The PDK used here is ASAP7 with modified .lib files: the timing, capacitance and power values were changed, while the .lef, .gds and wire RC files are unchanged. All results below are for the modified .lib, and differ from what the original PDK gives.

==> config.mk <==
export PLATFORM = asap7
export DESIGN_NAME = aes_round_sequencer
export DESIGN_NICKNAME = d
export VERILOG_FILES = /design/src/rtl/aes_round_sequencer.sv
export SDC_FILE = /design/constraint.sdc
export NUM_CORES = 1
export LEC_CHECK = 0
export BUFFER_PORTS_ARGS = -buffer_cell BUFx4_ASAP7_75t_R
export CAP_MARGIN = 10
export CORE_UTILIZATION = 55
export CORNER = TC
export DETAILED_ROUTE_END_ITERATION = 10
export PLACE_DENSITY = 0.89
export RECOVER_POWER = 25
export REMOVE_ABC_BUFFERS = 1
export SLEW_MARGIN = 20
export SYNTH_ARGS = -nofsm -noshare
export SYNTH_HDL_FRONTEND = slang
export SYNTH_SLANG_ARGS = --single-unit
export TC_NLDM_LIB_FILES = /design/modified/asap7sc7p5t_AO_RVT_TT_nldm_211120.lib /design/modified/asap7sc7p5t_INVBUF_RVT_TT_nldm_220122.lib /design/modified/asap7sc7p5t_OA_RVT_TT_nldm_211120.lib /design/modified/asap7sc7p5t_SIMPLE_RVT_TT_nldm_211120.lib /design/modified/asap7sc7p5t_SEQ_RVT_TT_nldm_220123.lib
==> constraint.sdc <==
# times in ps, capacitances in fF
create_clock -name clock -period 190 [get_ports clock]
set_clock_uncertainty 15 [all_clocks]
set_input_delay 0 -clock clock [delete_from_list [all_inputs] [get_ports clock]]
set_output_delay 0 -clock clock [all_outputs]
set_load 2 [all_outputs]
==> src/rtl/aes_round_sequencer.sv <==
// Control FSM for the iterative AES core: plaintext load, key load/expansion, the round
// transforms in encrypt or decrypt order, and the ciphertext read, with op_ready stalls.
module aes_round_sequencer #(
   parameter int unsigned BEATS_LOG2 = 2,
   parameter int unsigned SEL_W      = 4
) (
   input  logic                  clock,
   input  logic                  reset_n,
   input  logic                  start_write_n,
   input  logic                  start_read_n,
   input  logic                  decrypt,
   input  logic [1:0]            key_len,
   input  logic                  key_expand_done,
   input  logic                  op_ready,
   output logic                  done,
   output logic                  busy,
   output logic                  err,
   output logic                  key_start,
   output logic                  key_wr_en,
   output logic [2:0]            key_wr_idx,
   output logic [3:0]            round_key_idx,
   output logic [SEL_W-1:0]      matrix_in_sel,
   output logic                  matrix_write_enable,
   output logic                  input_mat_row_col,
   output logic [BEATS_LOG2-1:0] input_mat_idx,
   output logic                  output_mat_row_col,
   output logic [BEATS_LOG2-1:0] output_mat_idx,
   output logic [5:0]            dbg_state,
   output logic [3:0]            dbg_round
);

   typedef enum logic [5:0] {
      StIdle       = 6'd0,
      StPtextWrite = 6'd1,
      StKeyWrite   = 6'd2,
      StKeyExpand  = 6'd3,
      StSub        = 6'd4,
      StShift      = 6'd5,
      StMix        = 6'd6,
      StArk        = 6'd7,
      StDoneWait   = 6'd8,
      StCtextRead  = 6'd9,
      StInitArk    = 6'd10
   } state_e;

   localparam logic [BEATS_LOG2-1:0] LastBeat = {BEATS_LOG2{1'b1}};

   state_e                state_q, state_d;
   logic [BEATS_LOG2-1:0] beat_q, beat_d;
   logic [3:0]            round_q, round_d;
   logic [2:0]            kidx_q, kidx_d;
   logic                  dec_q, dec_d;
   logic [1:0]            klen_q, klen_d;
   logic                  err_q, err_d;
   logic                  done_q, done_d;

   logic [3:0] nr;
   logic [2:0] nk_last;
   logic       final_round;
   logic       is_xfer;
   logic       beat_last;

   assign nr          = 4'd10 + {1'b0, klen_q, 1'b0};
   assign nk_last     = 3'd3 + {klen_q, 1'b0};
   assign final_round = (round_q == nr - 4'd1);
   assign is_xfer     = state_q inside {StPtextWrite, StInitArk, StSub, StShift, StMix, StArk,
                                        StCtextRead};
   assign beat_last   = is_xfer && op_ready && (beat_q == LastBeat);

   always_comb begin
      state_d = state_q;
      beat_d  = beat_q;
      round_d = round_q;
      kidx_d  = kidx_q;
      dec_d   = dec_q;
      klen_d  = klen_q;
      err_d   = err_q;
      done_d  = 1'b0;
      // The beat counter is sized to wrap to 0 exactly at the end of each transform.
      if (is_xfer && op_ready) beat_d = beat_q + 1'b1;
      case (state_q)
         StIdle: begin
            if (!start_write_n) begin
               if (key_len == 2'd3) begin
                  err_d = 1'b1;
               end else begin
                  dec_d   = decrypt;
                  klen_d  = key_len;
                  err_d   = 1'b0;
                  state_d = StPtextWrite;
               end
            end
         end
         StPtextWrite: if (beat_last) state_d = StKeyWrite;
         StKeyWrite: begin
            if (kidx_q == nk_last) begin
               kidx_d  = '0;
               state_d = StKeyExpand;
            end else begin
               kidx_d = kidx_q + 3'd1;
            end
         end
         StKeyExpand: begin
            if (key_expand_done) begin
               round_d = '0;
               state_d = StInitArk;
            end
         end
         StInitArk: if (beat_last) state_d = dec_q ? StShift : StSub;
         StSub:     if (beat_last) state_d = dec_q ? StArk : StShift;
         StShift: begin
            if (beat_last) state_d = dec_q ? StSub : (final_round ? StArk : StMix);
         end
         StMix: begin
            if (beat_last) begin
               if (dec_q) begin
                  round_d = round_q + 4'd1;
                  state_d = StShift;
               end else begin
                  state_d = StArk;
               end
            end
         end
         StArk: begin
            if (beat_last) begin
               if (final_round) begin
                  state_d = StDoneWait;
                  done_d  = 1'b1;
               end else if (dec_q) begin
                  state_d = StMix;
               end else begin
                  round_d = round_q + 4'd1;
                  state_d = StSub;
               end
            end
         end
         StDoneWait: if (!start_read_n) state_d = StCtextRead;
         StCtextRead: begin
            if (beat_last) begin
               round_d = '0;
               state_d = StIdle;
            end
         end
         default: begin
            state_d = StIdle;
            beat_d  = '0;
            round_d = '0;
            kidx_d  = '0;
         end
      endcase
   end

   always_ff @(posedge clock or negedge reset_n) begin
      if (!reset_n) begin
         state_q <= StIdle;
         beat_q  <= '0;
         round_q <= '0;
         kidx_q  <= '0;
         dec_q   <= 1'b0;
         klen_q  <= 2'd0;
         err_q   <= 1'b0;
         done_q  <= 1'b0;
      end else begin
         state_q <= state_d;
         beat_q  <= beat_d;
         round_q <= round_d;
         kidx_q  <= kidx_d;
         dec_q   <= dec_d;
         klen_q  <= klen_d;
         err_q   <= err_d;
         done_q  <= done_d;
      end
   end

   always_comb begin
      key_start           = 1'b0;
      key_wr_en           = 1'b0;
      key_wr_idx          = '0;
      round_key_idx       = '0;
      matrix_in_sel       = '0;
      matrix_write_enable = 1'b0;
      input_mat_row_col   = 1'b0;
      input_mat_idx       = '0;
      output_mat_row_col  = 1'b0;
      output_mat_idx      = '0;
      case (state_q)
         StPtextWrite: begin
            matrix_write_enable = op_ready;
            input_mat_row_col   = 1'b1;
            input_mat_idx       = beat_q;
            key_start           = beat_last;
         end
         StKeyWrite: begin
            key_wr_en  = 1'b1;
            key_wr_idx = kidx_q;
         end
         StInitArk, StSub, StShift, StMix, StArk: begin
            // In-place transform: read and write the same slice; only ShiftRows walks rows.
            matrix_write_enable = op_ready;
            input_mat_row_col   = (state_q != StShift);
            output_mat_row_col  = (state_q != StShift);
            input_mat_idx       = beat_q;
            output_mat_idx      = beat_q;
            case (state_q)
               StSub:     matrix_in_sel = dec_q ? SEL_W'(5) : SEL_W'(1);
               StShift:   matrix_in_sel = dec_q ? SEL_W'(6) : SEL_W'(2);
               StMix:     matrix_in_sel = dec_q ? SEL_W'(7) : SEL_W'(3);
               StInitArk: begin
                  matrix_in_sel = SEL_W'(4);
                  round_key_idx = dec_q ? nr : 4'd0;
               end
               default: begin
                  matrix_in_sel = SEL_W'(4);
                  round_key_idx = dec_q ? (nr - 4'd1 - round_q) : (round_q + 4'd1);
               end
            endcase
         end
         StCtextRead: begin
            output_mat_row_col = 1'b1;
            output_mat_idx     = beat_q;
         end
         default: ;
      endcase
   end

   assign busy      = (state_q != StIdle) && (state_q != StDoneWait);
   assign done      = done_q;
   assign err       = err_q;
   assign dbg_state = state_q;
   assign dbg_round = round_q;

endmodule
==> asap7_excerpts/config.mk <==
# From asap7/config.mk (excerpt)
# A value set with ?= is a default, which the design's own settings replace.
export DONT_USE_CELLS          = *x1p*_ASAP7* *xp*_ASAP7*
export DONT_USE_CELLS          += SDF* ICG*
export PLACE_DENSITY ?= 0.60
export MIN_ROUTING_LAYER       ?= M2
export MIN_CLK_ROUTING_LAYER   ?= M4
export MAX_ROUTING_LAYER       ?= M7
==> asap7_excerpts/tech.lef <==
# From asap7/lef/asap7_tech_1x_201209.lef (excerpt)
LAYER M1
  TYPE ROUTING ;
  DIRECTION VERTICAL ;
  PITCH 0.036 ;
  WIDTH 0.018 ;
END M1
LAYER M2
  TYPE ROUTING ;
  DIRECTION HORIZONTAL ;
  WIDTH 0.018 ;
  PITCH 0.045 0.036 ;
END M2
LAYER M3
  TYPE ROUTING ;
  DIRECTION VERTICAL ;
  PITCH 0.036 ;
  WIDTH 0.018 ;
END M3
LAYER M4
  TYPE ROUTING ;
  DIRECTION HORIZONTAL ;
  PITCH 0.048 ;
  WIDTH 0.024 ;
END M4
LAYER M5
  TYPE ROUTING ;
  DIRECTION VERTICAL ;
  PITCH 0.048 ;
  WIDTH 0.024 ;
END M5
LAYER M6
  TYPE ROUTING ;
  DIRECTION HORIZONTAL ;
  PITCH 0.064 ;
  WIDTH 0.032 ;
END M6
LAYER M7
  TYPE ROUTING ;
  DIRECTION VERTICAL ;
  PITCH 0.064 ;
  WIDTH 0.032 ;
  TYPE ROUTING ;
  DIRECTION VERTICAL ;
END M7
# From asap7/lef/asap7sc7p5t_28_R_1x_220121a.lef (excerpt)
SITE asap7sc7p5t
  CLASS CORE ;
  SIZE 0.054 BY 0.270 ;
END asap7sc7p5t
==> asap7_excerpts/setRC.tcl <==
# From asap7/setRC.tcl (excerpt)
# kohm/um and fF/um, for estimates until the routed wires are extracted.
set_layer_rc -layer M2 -resistance 4.62311E-02 -capacitance 1.84542E-01
set_layer_rc -layer M3 -resistance 3.63251E-02 -capacitance 1.53955E-01
set_layer_rc -layer M4 -resistance 2.03083E-02 -capacitance 1.89434E-01
set_layer_rc -layer M5 -resistance 1.93005E-02 -capacitance 1.71593E-01
set_layer_rc -layer M6 -resistance 1.18619E-02 -capacitance 1.76146E-01
set_layer_rc -layer M7 -resistance 1.25311E-02 -capacitance 1.47030E-01
set_wire_rc -signal -resistance 3.23151E-02 -capacitance 1.73323E-01
set_wire_rc -clock -resistance 5.13971E-02 -capacitance 1.44549E-01
==> asap7_excerpts/modified/cells.lib <==
/* modified .lib: these are not the original PDK's values */
/* Excerpt of the modified library that the flow read. It holds, for a selection of cell families,
   the type with the most total area after synthesis. Some cells of the worst setup path after
   synthesis are included. Some of that path's arcs have their delay table, with only the index
   points near the path's slews and loads. Further tables are examples, with their first few index
   points only. All files have the units and conditions of the first. Everything else is left out.
   */
/* /design/modified/asap7sc7p5t_AO_RVT_TT_nldm_211120.lib (modified) */
library (asap7sc7p5t_AO_RVT_TT_nldm_211120) {
  delay_model : table_lookup;
  capacitive_load_unit (1,ff);
  leakage_power_unit : "1pW";
  time_unit : "1ps";
  voltage_unit : "1V";
  nom_voltage : 0.7;
  lu_table_template (delay_template_7x7_x1) {
    variable_1 : input_net_transition;
    variable_2 : total_output_net_capacitance;
  }
  power_lut_template (power_template_7x7_x1) {
    variable_1 : input_transition_time;
    variable_2 : total_output_net_capacitance;
  }
  cell (AO21x1_ASAP7_75t_R) {
    area : 0.08748;
    leakage_power () {
      value : 107.986;
    }
    pin (Y) {
      direction : output;
      function : "(A1 * A2) + (B)";
      timing () {
        related_pin : "A1";
        timing_sense : positive_unate;
        timing_type : combinational;
        cell_rise (delay_template_7x7_x1) {
          index_1 ("5, 10");
          index_2 ("0.72, 1.44");
          values ( \
            "11.2751, 13.4881", \
            "12.0243, 14.2362" \
          );
        }
      }
      internal_power () {
        related_pin : "B";
        when : "(!A1 * !A2)";
        rise_power (power_template_7x7_x1) {
          index_1 ("5, 10");
          index_2 ("0.72, 1.44, 2.88");
          values ( \
            "0.120276, 0.1251, 0.12905", \
            "0.115325, 0.119877, 0.123972" \
          );
        }
      }
    }
    pin (A1) {
      direction : input;
      capacitance : 0.472621;
      rise_capacitance : 0.472621;
      fall_capacitance : 0.465357;
    }
    pin (A2) {
      direction : input;
      capacitance : 0.484517;
      rise_capacitance : 0.484517;
      fall_capacitance : 0.484168;
    }
    pin (B) {
      direction : input;
      capacitance : 0.485126;
      rise_capacitance : 0.479833;
      fall_capacitance : 0.485126;
    }
  }
}
/* /design/modified/asap7sc7p5t_INVBUF_RVT_TT_nldm_220122.lib (modified) */
library (asap7sc7p5t_INVBUF_RVT_TT_nldm_211120) {
  lu_table_template (delay_template_7x7_x1) {
    variable_1 : input_net_transition;
    variable_2 : total_output_net_capacitance;
  }
  cell (BUFx12f_ASAP7_75t_R) {
    area : 0.26244;
    pin (Y) {
      direction : output;
      function : "A";
      timing () {
        related_pin : "A";
        timing_sense : positive_unate;
        timing_type : combinational;
        cell_rise (delay_template_7x7_x1) {
          index_1 ("20, 40, 80");
          index_2 ("5.76, 11.52");
          values ( \
            "14.5397, 16.3927", \
            "18.0446, 19.9457", \
            "22.8621, 24.8424" \
          );
        }
      }
    }
    pin (A) {
      direction : input;
      capacitance : 1.85088;
      rise_capacitance : 1.85088;
      fall_capacitance : 1.84971;
    }
  }
  cell (BUFx2_ASAP7_75t_R) {
    area : 0.0729;
    leakage_power () {
      value : 171.897;
    }
    pin (Y) {
      direction : output;
      function : "A";
    }
    pin (A) {
      direction : input;
      capacitance : 0.42208;
      rise_capacitance : 0.42208;
      fall_capacitance : 0.422042;
    }
  }
  cell (INVx1_ASAP7_75t_R) {
    area : 0.04374;
    leakage_power () {
      value : 85.9468;
    }
    pin (Y) {
      direction : output;
      function : "!A";
      timing () {
        related_pin : "A";
        timing_sense : negative_unate;
        timing_type : combinational;
        cell_rise (delay_template_7x7_x1) {
          index_1 ("5, 10, 20");
          index_2 ("0.72, 1.44, 2.88");
          values ( \
            "5.87108, 8.36506, 13.2392", \
            "7.39446, 9.87351, 14.716", \
            "9.85422, 12.9783, 17.9899" \
          );
        }
      }
    }
    pin (A) {
      direction : input;
      capacitance : 0.725316;
      rise_capacitance : 0.725316;
      fall_capacitance : 0.724987;
    }
  }
}
/* /design/modified/asap7sc7p5t_OA_RVT_TT_nldm_211120.lib (modified) */
library (asap7sc7p5t_OA_RVT_TT_nldm_211120) {
  lu_table_template (delay_template_7x7_x1) {
    variable_1 : input_net_transition;
    variable_2 : total_output_net_capacitance;
  }
  cell (OA21x2_ASAP7_75t_R) {
    area : 0.10206;
    leakage_power () {
      value : 240.06;
    }
    pin (Y) {
      direction : output;
      function : "(A1 * B) + (A2 * B)";
      timing () {
        related_pin : "A1";
        timing_sense : positive_unate;
        timing_type : combinational;
        cell_rise (delay_template_7x7_x1) {
          index_1 ("20, 40");
          index_2 ("1.44, 2.88");
          values ( \
            "14.4776, 16.5045", \
            "17.5956, 19.6664" \
          );
        }
      }
    }
    pin (A1) {
      direction : input;
      capacitance : 0.64898;
      rise_capacitance : 0.64016;
      fall_capacitance : 0.64898;
    }
    pin (A2) {
      direction : input;
      capacitance : 0.684322;
      rise_capacitance : 0.683191;
      fall_capacitance : 0.684322;
    }
    pin (B) {
      direction : input;
      capacitance : 0.670005;
      rise_capacitance : 0.670005;
      fall_capacitance : 0.66118;
    }
  }
}
/* /design/modified/asap7sc7p5t_SIMPLE_RVT_TT_nldm_211120.lib (modified) */
library (asap7sc7p5t_SIMPLE_RVT_TT_nldm_211120) {
  lu_table_template (delay_template_7x7_x1) {
    variable_1 : input_net_transition;
    variable_2 : total_output_net_capacitance;
  }
  power_lut_template (power_template_7x7_x1) {
    variable_1 : input_transition_time;
    variable_2 : total_output_net_capacitance;
  }
  cell (AND3x1_ASAP7_75t_R) {
    area : 0.08748;
    leakage_power () {
      value : 90.684;
    }
    pin (Y) {
      direction : output;
      function : "(A * B * C)";
      timing () {
        related_pin : "A";
        timing_sense : positive_unate;
        timing_type : combinational;
        cell_rise (delay_template_7x7_x1) {
          index_1 ("5, 10");
          index_2 ("0.72, 1.44, 2.88");
          values ( \
            "14.8942, 17.4662, 21.8649", \
            "15.7753, 18.3795, 22.7276" \
          );
        }
      }
    }
    pin (A) {
      direction : input;
      capacitance : 0.454111;
      rise_capacitance : 0.453609;
      fall_capacitance : 0.454111;
    }
    pin (B) {
      direction : input;
      capacitance : 0.425822;
      rise_capacitance : 0.425822;
      fall_capacitance : 0.416648;
    }
    pin (C) {
      direction : input;
      capacitance : 0.425263;
      rise_capacitance : 0.425263;
      fall_capacitance : 0.415243;
    }
  }
  cell (FAx1_ASAP7_75t_R) {
    area : 0.20412;
    leakage_power () {
      value : 362.843;
    }
    pin (CON) {
      direction : output;
      function : "(!A * !B) + (!A * !CI) + (!B * !CI)";
      timing () {
        related_pin : "A";
        timing_sense : negative_unate;
        timing_type : combinational;
        cell_rise (delay_template_7x7_x1) {
          index_1 ("5, 10");
          index_2 ("0.72, 1.44, 2.88");
          values ( \
            "12.4348, 16.0824, 23.3379", \
            "13.4705, 17.153, 24.3996" \
          );
        }
      }
    }
    pin (SN) {
      direction : output;
      function : "(A * B * !CI) + (A * !B * CI) + (!A * B * CI) + (!A * !B * !CI)";
    }
    pin (A) {
      direction : input;
      capacitance : 1.71734;
      rise_capacitance : 1.71389;
      fall_capacitance : 1.71734;
    }
    pin (B) {
      direction : input;
      capacitance : 1.87691;
      rise_capacitance : 1.87611;
      fall_capacitance : 1.87691;
    }
    pin (CI) {
      direction : input;
      capacitance : 1.40479;
      rise_capacitance : 1.40276;
      fall_capacitance : 1.40479;
    }
  }
  cell (NAND2x1_ASAP7_75t_R) {
    area : 0.08748;
    leakage_power () {
      value : 166.049;
    }
    pin (Y) {
      direction : output;
      function : "(!A) + (!B)";
    }
    pin (A) {
      direction : input;
      capacitance : 0.990183;
      rise_capacitance : 0.990183;
      fall_capacitance : 0.953971;
    }
    pin (B) {
      direction : input;
      capacitance : 0.990331;
      rise_capacitance : 0.988843;
      fall_capacitance : 0.990331;
    }
  }
  cell (NAND2x2_ASAP7_75t_R) {
    area : 0.1458;
    pin (Y) {
      direction : output;
      function : "(!A) + (!B)";
      timing () {
        related_pin : "B";
        timing_sense : negative_unate;
        timing_type : combinational;
        cell_fall (delay_template_7x7_x1) {
          index_1 ("5, 10");
          index_2 ("1.44, 2.88");
          values ( \
            "4.8173, 6.34913", \
            "5.96171, 7.53782" \
          );
        }
      }
    }
    pin (A) {
      direction : input;
      capacitance : 1.92205;
      rise_capacitance : 1.92205;
      fall_capacitance : 1.84754;
    }
    pin (B) {
      direction : input;
      capacitance : 2.03952;
      rise_capacitance : 2.03814;
      fall_capacitance : 2.03952;
    }
  }
  cell (NOR2x1_ASAP7_75t_R) {
    area : 0.08748;
    leakage_power () {
      value : 133.762;
    }
    pin (Y) {
      direction : output;
      function : "(!A * !B)";
      timing () {
        related_pin : "A";
        timing_sense : negative_unate;
        timing_type : combinational;
        cell_rise (delay_template_7x7_x1) {
          index_1 ("5, 10");
          index_2 ("0.72, 1.44, 2.88");
          values ( \
            "6.45732, 8.40936, 12.2549", \
            "7.50346, 9.4709, 13.3364" \
          );
        }
      }
      internal_power () {
        related_pin : "B";
        rise_power (power_template_7x7_x1) {
          index_1 ("5, 10, 20");
          index_2 ("0.72, 1.44");
          values ( \
            "0.289663, 0.29534", \
            "0.280479, 0.289215", \
            "0.274174, 0.278828" \
          );
        }
      }
    }
    pin (A) {
      direction : input;
      capacitance : 1.16158;
      rise_capacitance : 1.11794;
      fall_capacitance : 1.16158;
    }
    pin (B) {
      direction : input;
      capacitance : 1.17993;
      rise_capacitance : 1.17993;
      fall_capacitance : 1.17706;
    }
  }
  cell (OR3x1_ASAP7_75t_R) {
    area : 0.08748;
    leakage_power () {
      value : 98.7865;
    }
    pin (Y) {
      direction : output;
      function : "(A) + (B) + (C)";
      timing () {
        related_pin : "A";
        timing_sense : positive_unate;
        timing_type : combinational;
        cell_fall (delay_template_7x7_x1) {
          index_1 ("10, 20");
          index_2 ("0.72, 1.44");
          values ( \
            "19.2856, 21.8745", \
            "21.3522, 23.9349" \
          );
        }
      }
      timing () {
        related_pin : "C";
        timing_sense : positive_unate;
        timing_type : combinational;
        cell_fall (delay_template_7x7_x1) {
          index_1 ("5, 10");
          index_2 ("0.72, 1.44, 2.88");
          values ( \
            "20.1316, 22.7057, 26.9837", \
            "20.9333, 23.523, 27.8071" \
          );
        }
      }
    }
    pin (A) {
      direction : input;
      capacitance : 0.621084;
      rise_capacitance : 0.621084;
      fall_capacitance : 0.618883;
    }
    pin (B) {
      direction : input;
      capacitance : 0.580715;
      rise_capacitance : 0.56883;
      fall_capacitance : 0.580715;
    }
    pin (C) {
      direction : input;
      capacitance : 0.581015;
      rise_capacitance : 0.568022;
      fall_capacitance : 0.581015;
    }
  }
  cell (TIEHIx1_ASAP7_75t_R) {
    area : 0.04374;
    leakage_power () {
      value : 0.973285;
    }
    pin (H) {
      direction : output;
      function : "1";
    }
  }
  cell (XNOR2x2_ASAP7_75t_R) {
    area : 0.16038;
    leakage_power () {
      value : 305.133;
    }
    pin (Y) {
      direction : output;
      function : "(A * B) + (!A * !B)";
      timing () {
        related_pin : "A";
        timing_sense : positive_unate;
        timing_type : combinational;
        when : "B";
        cell_rise (delay_template_7x7_x1) {
          index_1 ("5, 10, 20");
          index_2 ("1.44, 2.88, 5.76");
          values ( \
            "11.3955, 13.3186, 16.6213", \
            "11.9963, 13.9192, 17.2225", \
            "13.1662, 15.0827, 18.3738" \
          );
        }
      }
    }
    pin (A) {
      direction : input;
      capacitance : 0.924022;
      rise_capacitance : 0.919973;
      fall_capacitance : 0.924022;
    }
    pin (B) {
      direction : input;
      capacitance : 0.893331;
      rise_capacitance : 0.893331;
      fall_capacitance : 0.793982;
    }
  }
}
/* /design/modified/asap7sc7p5t_SEQ_RVT_TT_nldm_220123.lib (modified) */
library (asap7sc7p5t_SEQ_RVT_TT_nldm_220123) {
  lu_table_template (delay_template_7x7) {
    variable_1 : input_net_transition;
    variable_2 : total_output_net_capacitance;
  }
  power_lut_template (passive_power_template_7x1) {
    variable_1 : input_transition_time;
  }
  cell (DFFASRHQNx1_ASAP7_75t_R) {
    area : 0.37908;
    leakage_power () {
      value : 297.212;
    }
    pin (QN) {
      direction : output;
      function : "IQN";
      timing () {
        related_pin : "CLK";
        timing_sense : non_unate;
        timing_type : rising_edge;
        cell_rise (delay_template_7x7) {
          index_1 ("5, 10, 20");
          index_2 ("1.44, 2.88, 5.76");
          values ( \
            "32.1894, 37.0509, 45.092", \
            "33.1715, 38.0363, 46.0779", \
            "35.0939, 39.9535, 47.9923" \
          );
        }
      }
    }
    pin (CLK) {
      direction : input;
      capacitance : 0.462899;
      rise_capacitance : 0.462899;
      fall_capacitance : 0.461096;
      internal_power () {
        when : "(!D * !RESETN * !SETN * !QN)";
        rise_power (passive_power_template_7x1) {
          index_1 ("5, 10");
          values ( \
            "0.317747, 0.314289" \
          );
        }
      }
    }
    pin (D) {
      direction : input;
      capacitance : 0.561679;
      rise_capacitance : 0.561679;
      fall_capacitance : 0.558755;
    }
    pin (RESETN) {
      direction : input;
      capacitance : 0.73979;
      rise_capacitance : 0.73979;
      fall_capacitance : 0.737324;
    }
    pin (SETN) {
      direction : input;
      capacitance : 1.07945;
      rise_capacitance : 1.07724;
      fall_capacitance : 1.07945;
    }
    ff (IQN,IQNN) {
      clear : "!SETN";
      clocked_on : "CLK";
      next_state : "!D";
      preset : "!RESETN";
    }
  }
}
Results with the modified .lib:
Word level (Yosys, flattened, before mapping)
Cells that the tools add are included.
{"block": "op_classes", "n_addsub": 7, "n_eq_ne": 32, "n_mux": 53, "n_bitwise": 3, "reduce_logical": 17}
{"operator": "6-bit 2-to-1 mux", "count": 12}
{"operator": "6-bit case mux with 11 select lines", "count": 1}
{"operator": "4-bit 2-to-1 mux", "count": 11}
{"operator": "2-bit != test (second input constant)", "count": 15}
{"operator": "6-bit by 3-bit == test with 1-bit output (second input constant)", "count": 4}
{"operator": "4-bit case mux with 5 select lines", "count": 1}
{"operator": "6-bit by 4-bit == test with 1-bit output (second input constant)", "count": 3}
{"operator": "3-bit 2-to-1 mux", "count": 6}
{"operator": "2-bit 2-to-1 mux", "count": 8}
{"operator": "6-bit by 2-bit == test with 1-bit output (second input constant)", "count": 2}
{"operator": "12-bit AND reduction", "count": 1}
{"operator": "6-bit OR reduction", "count": 2}
{"operator": "11-bit OR reduction", "count": 1}
{"operator": "10-bit OR reduction", "count": 1}
{"operator": "1-bit 2-to-1 mux", "count": 9}
{"operator": "3-bit case mux with 3 select lines", "count": 1}
{"operator": "4-bit case mux with 2 select lines", "count": 1}
{"operator": "8-bit AND reduction", "count": 1}
{"operator": "7-bit nonzero test", "count": 1}
{"operator": "7-bit OR reduction", "count": 1}
{"operator": "6-bit by 1-bit == test with 1-bit output (second input constant)", "count": 1}
{"operator": "6-bit zero test", "count": 1}
{"operator": "6-bit by 3-bit != test with 1-bit output (second input constant)", "count": 1}
{"operator": "6-bit by 4-bit != test with 1-bit output (second input constant)", "count": 1}
{"operator": "20 further kinds", "count": 26}
{"block": "totals", "reg_bits": 20}

Longest topological paths before layout
{"block": "logic_depth", "word_depth": 7, "depth_mapped": 8, "depth_no_buf": 7}

Worst setup path after synthesis
No wires, ideal clock.
{"block": "synth_path", "path_type": "reg-to-reg", "start": "register state_q[0], in the netlist dbg_state[0]", "end": "register state_q[3], in the netlist dbg_state[3]", "setup_ps": 10.4, "arrival_ps": 150.3, "path_slack_ps": 14.3, "stages_incl_launch_ff": 8, "path_buffers": 2, "period_less_slack_ps": 175.7, "cell_sequence": "DFFASRHQNx1 > BUFx12f > NAND2x2 > OR3x1 > OR3x1 > BUFx6f > NAND3x2 > OA21x2"}
{"block": "synth_via", "elab_chain_cells": 6}
{"item": "start, declared", "line_no": "48", "text": "state_e state_q, state_d;"}
{"item": "start signal, assigned", "line_no": "155", "text": "state_q <= StIdle;"}
{"item": "start signal, assigned", "line_no": "164", "text": "state_q <= state_d;"}
{"item": "6-bit by 1-bit == test with 1-bit output (tied with other cells)", "line_no": "66, 81"}
{"item": "7-bit nonzero test", "line_no": "66", "text": "assign is_xfer = state_q inside {StPtextWrite, StInitArk, StSub, StShift, StMix, StArk,"}
{"item": "1-bit logical AND (2 in series)", "line_no": "68", "text": "assign beat_last = is_xfer && op_ready && (beat_q == LastBeat);"}
{"item": "2-bit != test (no line)"}
{"item": "12-bit AND reduction (no line)"}
Several ways; a longest one is shown, not always the timed one.
A chain may end at the register's enable or synchronous reset.

Worst setup path after layout
{"block": "layout_path", "start": "register round_q[1], in the netlist dbg_round[1]", "end": "output round_key_idx[3]"}
{"block": "layout_via", "elab_chain_cells": 4}
{"item": "start, declared", "line_no": "50", "text": "logic [3:0] round_q, round_d;"}
{"item": "start signal, assigned", "line_no": "166", "text": "round_q <= round_d;"}
{"item": "4-bit by 1-bit adder with 4-bit output / 4-bit subtractor (equally long branches)", "line_no": "214", "text": "round_key_idx = dec_q ? (nr - 4'd1 - round_q) : (round_q + 4'd1);"}
{"item": "4-bit 2-to-1 mux (*)", "line_no": "214"}
{"item": "4-bit case mux with 2 select lines (*)", "line_no": "204", "text": "case (state_q)"}
{"item": "4-bit 2-to-1 mux (*)", "line_no": "186", "text": "case (state_q)"}
{"item": "end, declared", "line_no": "21", "text": "output logic [3:0] round_key_idx,"}
Mark *: on every way between the ends. The rest lies on a longest branch, timed or not.

Cells and area after synthesis, for the excerpt's cell types
{"cell_type": "DFFASRHQNx1", "count": 18, "total_area_um2": 6.823}
{"cell_type": "AO21x1", "count": 24, "total_area_um2": 2.100}
{"cell_type": "NOR2x1", "count": 16, "total_area_um2": 1.400}
{"cell_type": "AND3x1", "count": 15, "total_area_um2": 1.312}
{"cell_type": "BUFx2", "count": 14, "total_area_um2": 1.021}
{"cell_type": "OA21x2", "count": 10, "total_area_um2": 1.021}
{"cell_type": "XNOR2x2", "count": 6, "total_area_um2": 0.962}
{"cell_type": "OR3x1", "count": 9, "total_area_um2": 0.787}
{"cell_type": "INVx1", "count": 16, "total_area_um2": 0.700}
{"cell_type": "NAND2x1", "count": 5, "total_area_um2": 0.437}
{"cell_type": "BUFx12f", "count": 1, "total_area_um2": 0.262}
{"cell_type": "FAx1", "count": 1, "total_area_um2": 0.204}
{"cell_type": "NAND2x2", "count": 1, "total_area_um2": 0.146}
{"cell_type": "TIEHIx1", "count": 1, "total_area_um2": 0.044}
{"cell_type": "types not in the excerpt (29)", "count": 84, "total_area_um2": 9.798}
{"cell_type": "total", "count": 221, "total_area_um2": 27.017}

Worst setup path after synthesis, arc by arc
No wires, ideal clock.
{"block": "synth_launch", "path_type": "reg-to-reg", "launch_clk_at_ps": 0.0}
{"cell_type": "DFFASRHQNx1", "arc": "CLK to QN", "edges": "rise to rise", "input_transition_ps": 0.0, "load_cap_fF": 3.92, "arc_delay_ps": 39.0}
{"cell_type": "BUFx12f", "arc": "A to Y", "edges": "rise to rise", "input_transition_ps": 27.3, "load_cap_fF": 7.50, "arc_delay_ps": 16.4}
{"cell_type": "NAND2x2", "arc": "B to Y", "edges": "rise to fall", "input_transition_ps": 8.1, "load_cap_fF": 2.35, "arc_delay_ps": 6.5}
{"cell_type": "OR3x1", "arc": "C to Y", "edges": "fall to fall", "input_transition_ps": 8.3, "load_cap_fF": 2.38, "arc_delay_ps": 26.0}
{"cell_type": "OR3x1", "arc": "A to Y", "edges": "fall to fall", "input_transition_ps": 16.5, "load_cap_fF": 0.95, "arc_delay_ps": 21.4}
{"cell_type": "BUFx6f", "arc": "A to Y", "edges": "fall to fall", "input_transition_ps": 9.7, "load_cap_fF": 7.58, "arc_delay_ps": 15.1}
{"cell_type": "NAND3x2", "arc": "A to Y", "edges": "fall to rise", "input_transition_ps": 9.6, "load_cap_fF": 3.58, "arc_delay_ps": 11.7}
{"cell_type": "OA21x2", "arc": "A1 to Y", "edges": "rise to rise", "input_transition_ps": 25.9, "load_cap_fF": 0.56, "arc_delay_ps": 14.2}
{"block": "synth_path_end", "arrival_ps": 150.3, "required_ps": 164.6, "path_slack_ps": 14.3}

Results with the modified .lib:
==> reports/summary.json <==
{
  "result_of_the_run": "complete, no violations",
  "grt_use_total": 0.102,
  "drt_pre_antenna_iters": 3,
  "drv_slew": 0,
  "yosysSeqAreaShare": 0.253,
  "path_cells": "INVx1, AND2x2, FAx1, NOR2x1, AO21x1, XNOR2x2, AO21x1, BUFx6f",
  "cp-start-kind": "flip-flop",
  "synth_commonest_cells": "24 x AO21x1, 18 x DFFASRHQNx1, 16 x INVx1, 16 x NOR2x1, 15 x AND3x1",
  "cell_internal_pwr_mw": 0.943,
  "placement.cell_area_um2": 32.7,
  "yosysUniqueCellTypes": 43,
  "synthTopCellsByArea": "DFFASRHQNx1 25%, AO21x1 7.8%, NOR2x1 5.2%, AND3x1 4.9%, AND2x2 4.2%",
  "fraction_of_final_layout_cells_sized_beyond_drive_strength_1": 0.514,
  "slew_worst_pin_ps": 59.3,
  "standard_cell_with_the_maximum_stage_delay_on_the_critical_path": "DFFASRHQNx1",
  "detailroute.via_count": 2501,
  "die_footprint_um2": 81.1,
  "final_area_um2": 36.3,
  "vias_per_cell": 6.93,
  "initial_standard_cell_utilization_of_the_core": 0.575,
  "grt_pass1_vias": 2255,
  "period_share": 1.00,
  "dp.final_hpwl_um": 447,
  "yosysWarningCount": 1,
  "ys_dominant_reg_cell": "DFFASRHQNx1",
  "grt_pass1_wl_um": 1050,
  "layout.nets": 322,
  "critical-path-top-delay-family": "flip-flops",
  "clock_root_buffer": "BUFx2",
  "detailed_route_wl_um": 661,
  "clock-sinks": 18,
  "static-leakage-power_nw": 38.6,
  "boundaryPins": 42,
  "required_ps": 175,
  "min_period_ps": 190,
  "detail_route.drc_violations": 0,
  "netSwitchingPower_mw": 0.568,
  "relative_contribution_of_combinational_cells_to_total_power": 0.802,
  "finalSetupTns_ps": 0,
  "overall_die_width_um": 9.01,
  "maximum_number_of_pins_on_one_net_before_global_route_repair": 20,
  "core_area_um2": 47.0,
  "setup.worst_path.class": "flip-flop to output port",
  "netlist_instances": 221,
  "hold_ws_ps": 2.44,
  "ctsLongestPathBuffers": 2,
  "critical-path-top-cell-by-count": "AO21x1",
  "yosysMostFrequentCell": "AO21x1",
  "power.density_cell_area_mw_per_mm2": 41600,
  "hold_class": "input port to flip-flop",
  "tritoncts_clock_tree": "built",
  "cts_buf_count": 3,
  "sw_frac_of_total": 0.376,
  "cts_htree_levels": 1,
  "place.port_buffers": 38,
  "clkTransAtPathRegs_ps": 24,
  "preCtsSetupSlack_ps": 7.59,
  "finalHoldViolCount": 0,
  "report.final.setup_viol": 0,
  "number_of_nets_still_failing_antenna_checks_after_routing": 0,
  "unrepaired_setup_endpoints_after_global_routing": "true",
  "syn-cell-area_um2": 27.0,
  "p_total_mw": 1.51,
  "worst_ir_drop_vdd_uv": 10400,
  "clk_latency_ps": 32,
  "max-slew-margin-rel": 0.815,
  "routedWlPerCell_um": 1.83,
  "synth_area_leader_cell": "DFFASRHQNx1",
  "total_area_of_multi_input_combinational_cells_um2": 16.8,
  "reg2reg_slack_ps": 3,
  "timing.critical_path.buf_inv": 2,
  "die_h_um": 9.01,
  "max-cap-violations": 0,
  "worstSetupEndpointType": "output port",
  "synthesis.area_per_instance_um2": 0.122,
  "synth_top_area_frac": 0.253,
  "grt.overflow.total": 0,
  "critPathMaxFanout": 2,
  "regArea_um2": 6.82,
  "synthArstFlopShare": 1.00,
  "initialDrtViolationCount": 49,
  "globalplace.congestion": 0.529,
  "timing.fmax_ghz": 5.27,
  "p_seq_frac": 0.150,
  "max_stage_delay_ps": 37,
  "core.rowCount": 25,
  "syn_to_final_growth_pct": 34.4,
  "postLayoutSetupSlackWorst_ps": 0.0934,
  "filler_cell_count": 219,
  "power.share.clock": 0.048,
  "yosys_register_bits": 18,
  "worstPathArrival_ps": 175,
  "diodes": 0
}
[sequential cells by signal, indices dropped and copies added (netlist names)]
signal and count:
err 1, dec_q 1, klen_q 2, dbg_round 4
done 1, dbg_state 4, beat_q 2, kidx_q 3
[per-stage QoR]
| stage | util | cells |
|---|---|---|
| 3_3_place_gp | 0.695 | 323 |
| 5_1_grt | 0.772 | 361 |
| 6_report | 0.772 | 361 |
| 3_5_place_dp | 0.695 | 323 |
| 4_1_cts | 0.755 | 358 |
| 2_1_floorplan | - | 213 |
[power groups by stage]
stage	Sequential, mW	Clock (mW)	Combinational (mW)
final	0.227	0.0726	1.21
after global routing	0.229	0.0759	1.25
after CTS	0.223	0.0738	1.15
after detailed placement	0.253	0	1.05
after global placement	0.252	0	1.04
after floorplan	0.305	0	0.696
[tightest hold or removal path, delay by kind of cell]
kind	cells	cell delay (ps)
simple gates	1	13
buf+inv	3	40
compound gates	1	6
[routing by layer]
metal,wire length [um],global-route usage,share of wire
M7,0,0,0
M6,0,0,0
M5,21,0.0218,0.032
M4,83,0.0193,0.13
M3,353,0.230,0.53
M2,202,0.220,0.31
[path summary, 6_finish.rpt]
path                                from                to  cells after the start
min in group asynchronous        reset_n      dbg_round[0]                      5
setup / recovery            dbg_round[1]  round_key_idx[3]                      8
setup reg to reg            dbg_state[3]         kidx_q[2]                      7
max in group asynchronous        reset_n      dbg_state[0]                      5
hold reg to reg                      err               err                      1
hold / removal             start_write_n               err                      5
[area by class of cell]
type	instances	area share
inverters	20	0.0277
flip-flops and latches	18	0.188
clock buffers	4	0.0100
multi-input cells	154	0.463
well taps	50	0.0401
tie cells	21	0.0253
repair buffers	94	0.246
[cell usage in the layout, fill, tap and decap left out, types with 2 or more instances in the layout]
cell type    count
XOR2x2           2
DFFASRHQNx1     18
OA21x2          10
BUFx6f           8
OR2x2            4
AO31x2           2
BUFx4f           3
OAI21x1          3
BUFx2           22
AND2x2          12
TIEHIx1         18
OR4x1            2
OR3x1            8
INVx1           13
AND3x1          13
AO221x1          3
OA211x2          6
AND4x1          10
INVx2            5
XNOR2x2          6
AOI21x1          6
TIELOx1          3
BUFx3           31
AO21x1          24
AOI22x1          2
BUFx4           34
INVx3            2
NOR2x1          15
NAND2x1          5
AND2x4           2
[cell families (layout without fill, tap and decap cells)]
logic type | after synthesis | count (layout) | synth area share
AOI/OAI and AO/OA | 64 | 64 | 0.270
xor gates and xnor gates | 8 | 8 | 0.0475
adders and majority gates | 2 | 2 | 0.0124
buffers and inverters | 47 | 118 | 0.132
DFF | 18 | 18 | 0.253
other | 2 | 21 | 0.00324
and+or+nand+nor | 80 | 80 | 0.282
[repair_timing]
| action | CTS | global route |
|---|---|---|
| hold endpoints to repair | 25 | 0 |
| gates resized for setup | 3 | 16 |
| endpoints found under the setup margin | 11 | 14 |
| hold buffers | 19 | 0 |
| pin swaps | 0 | 5 |
| setup buffers | 13 | 3 |
| cloned | 0 | 0 |
Power figures use the tool's default switching activity.
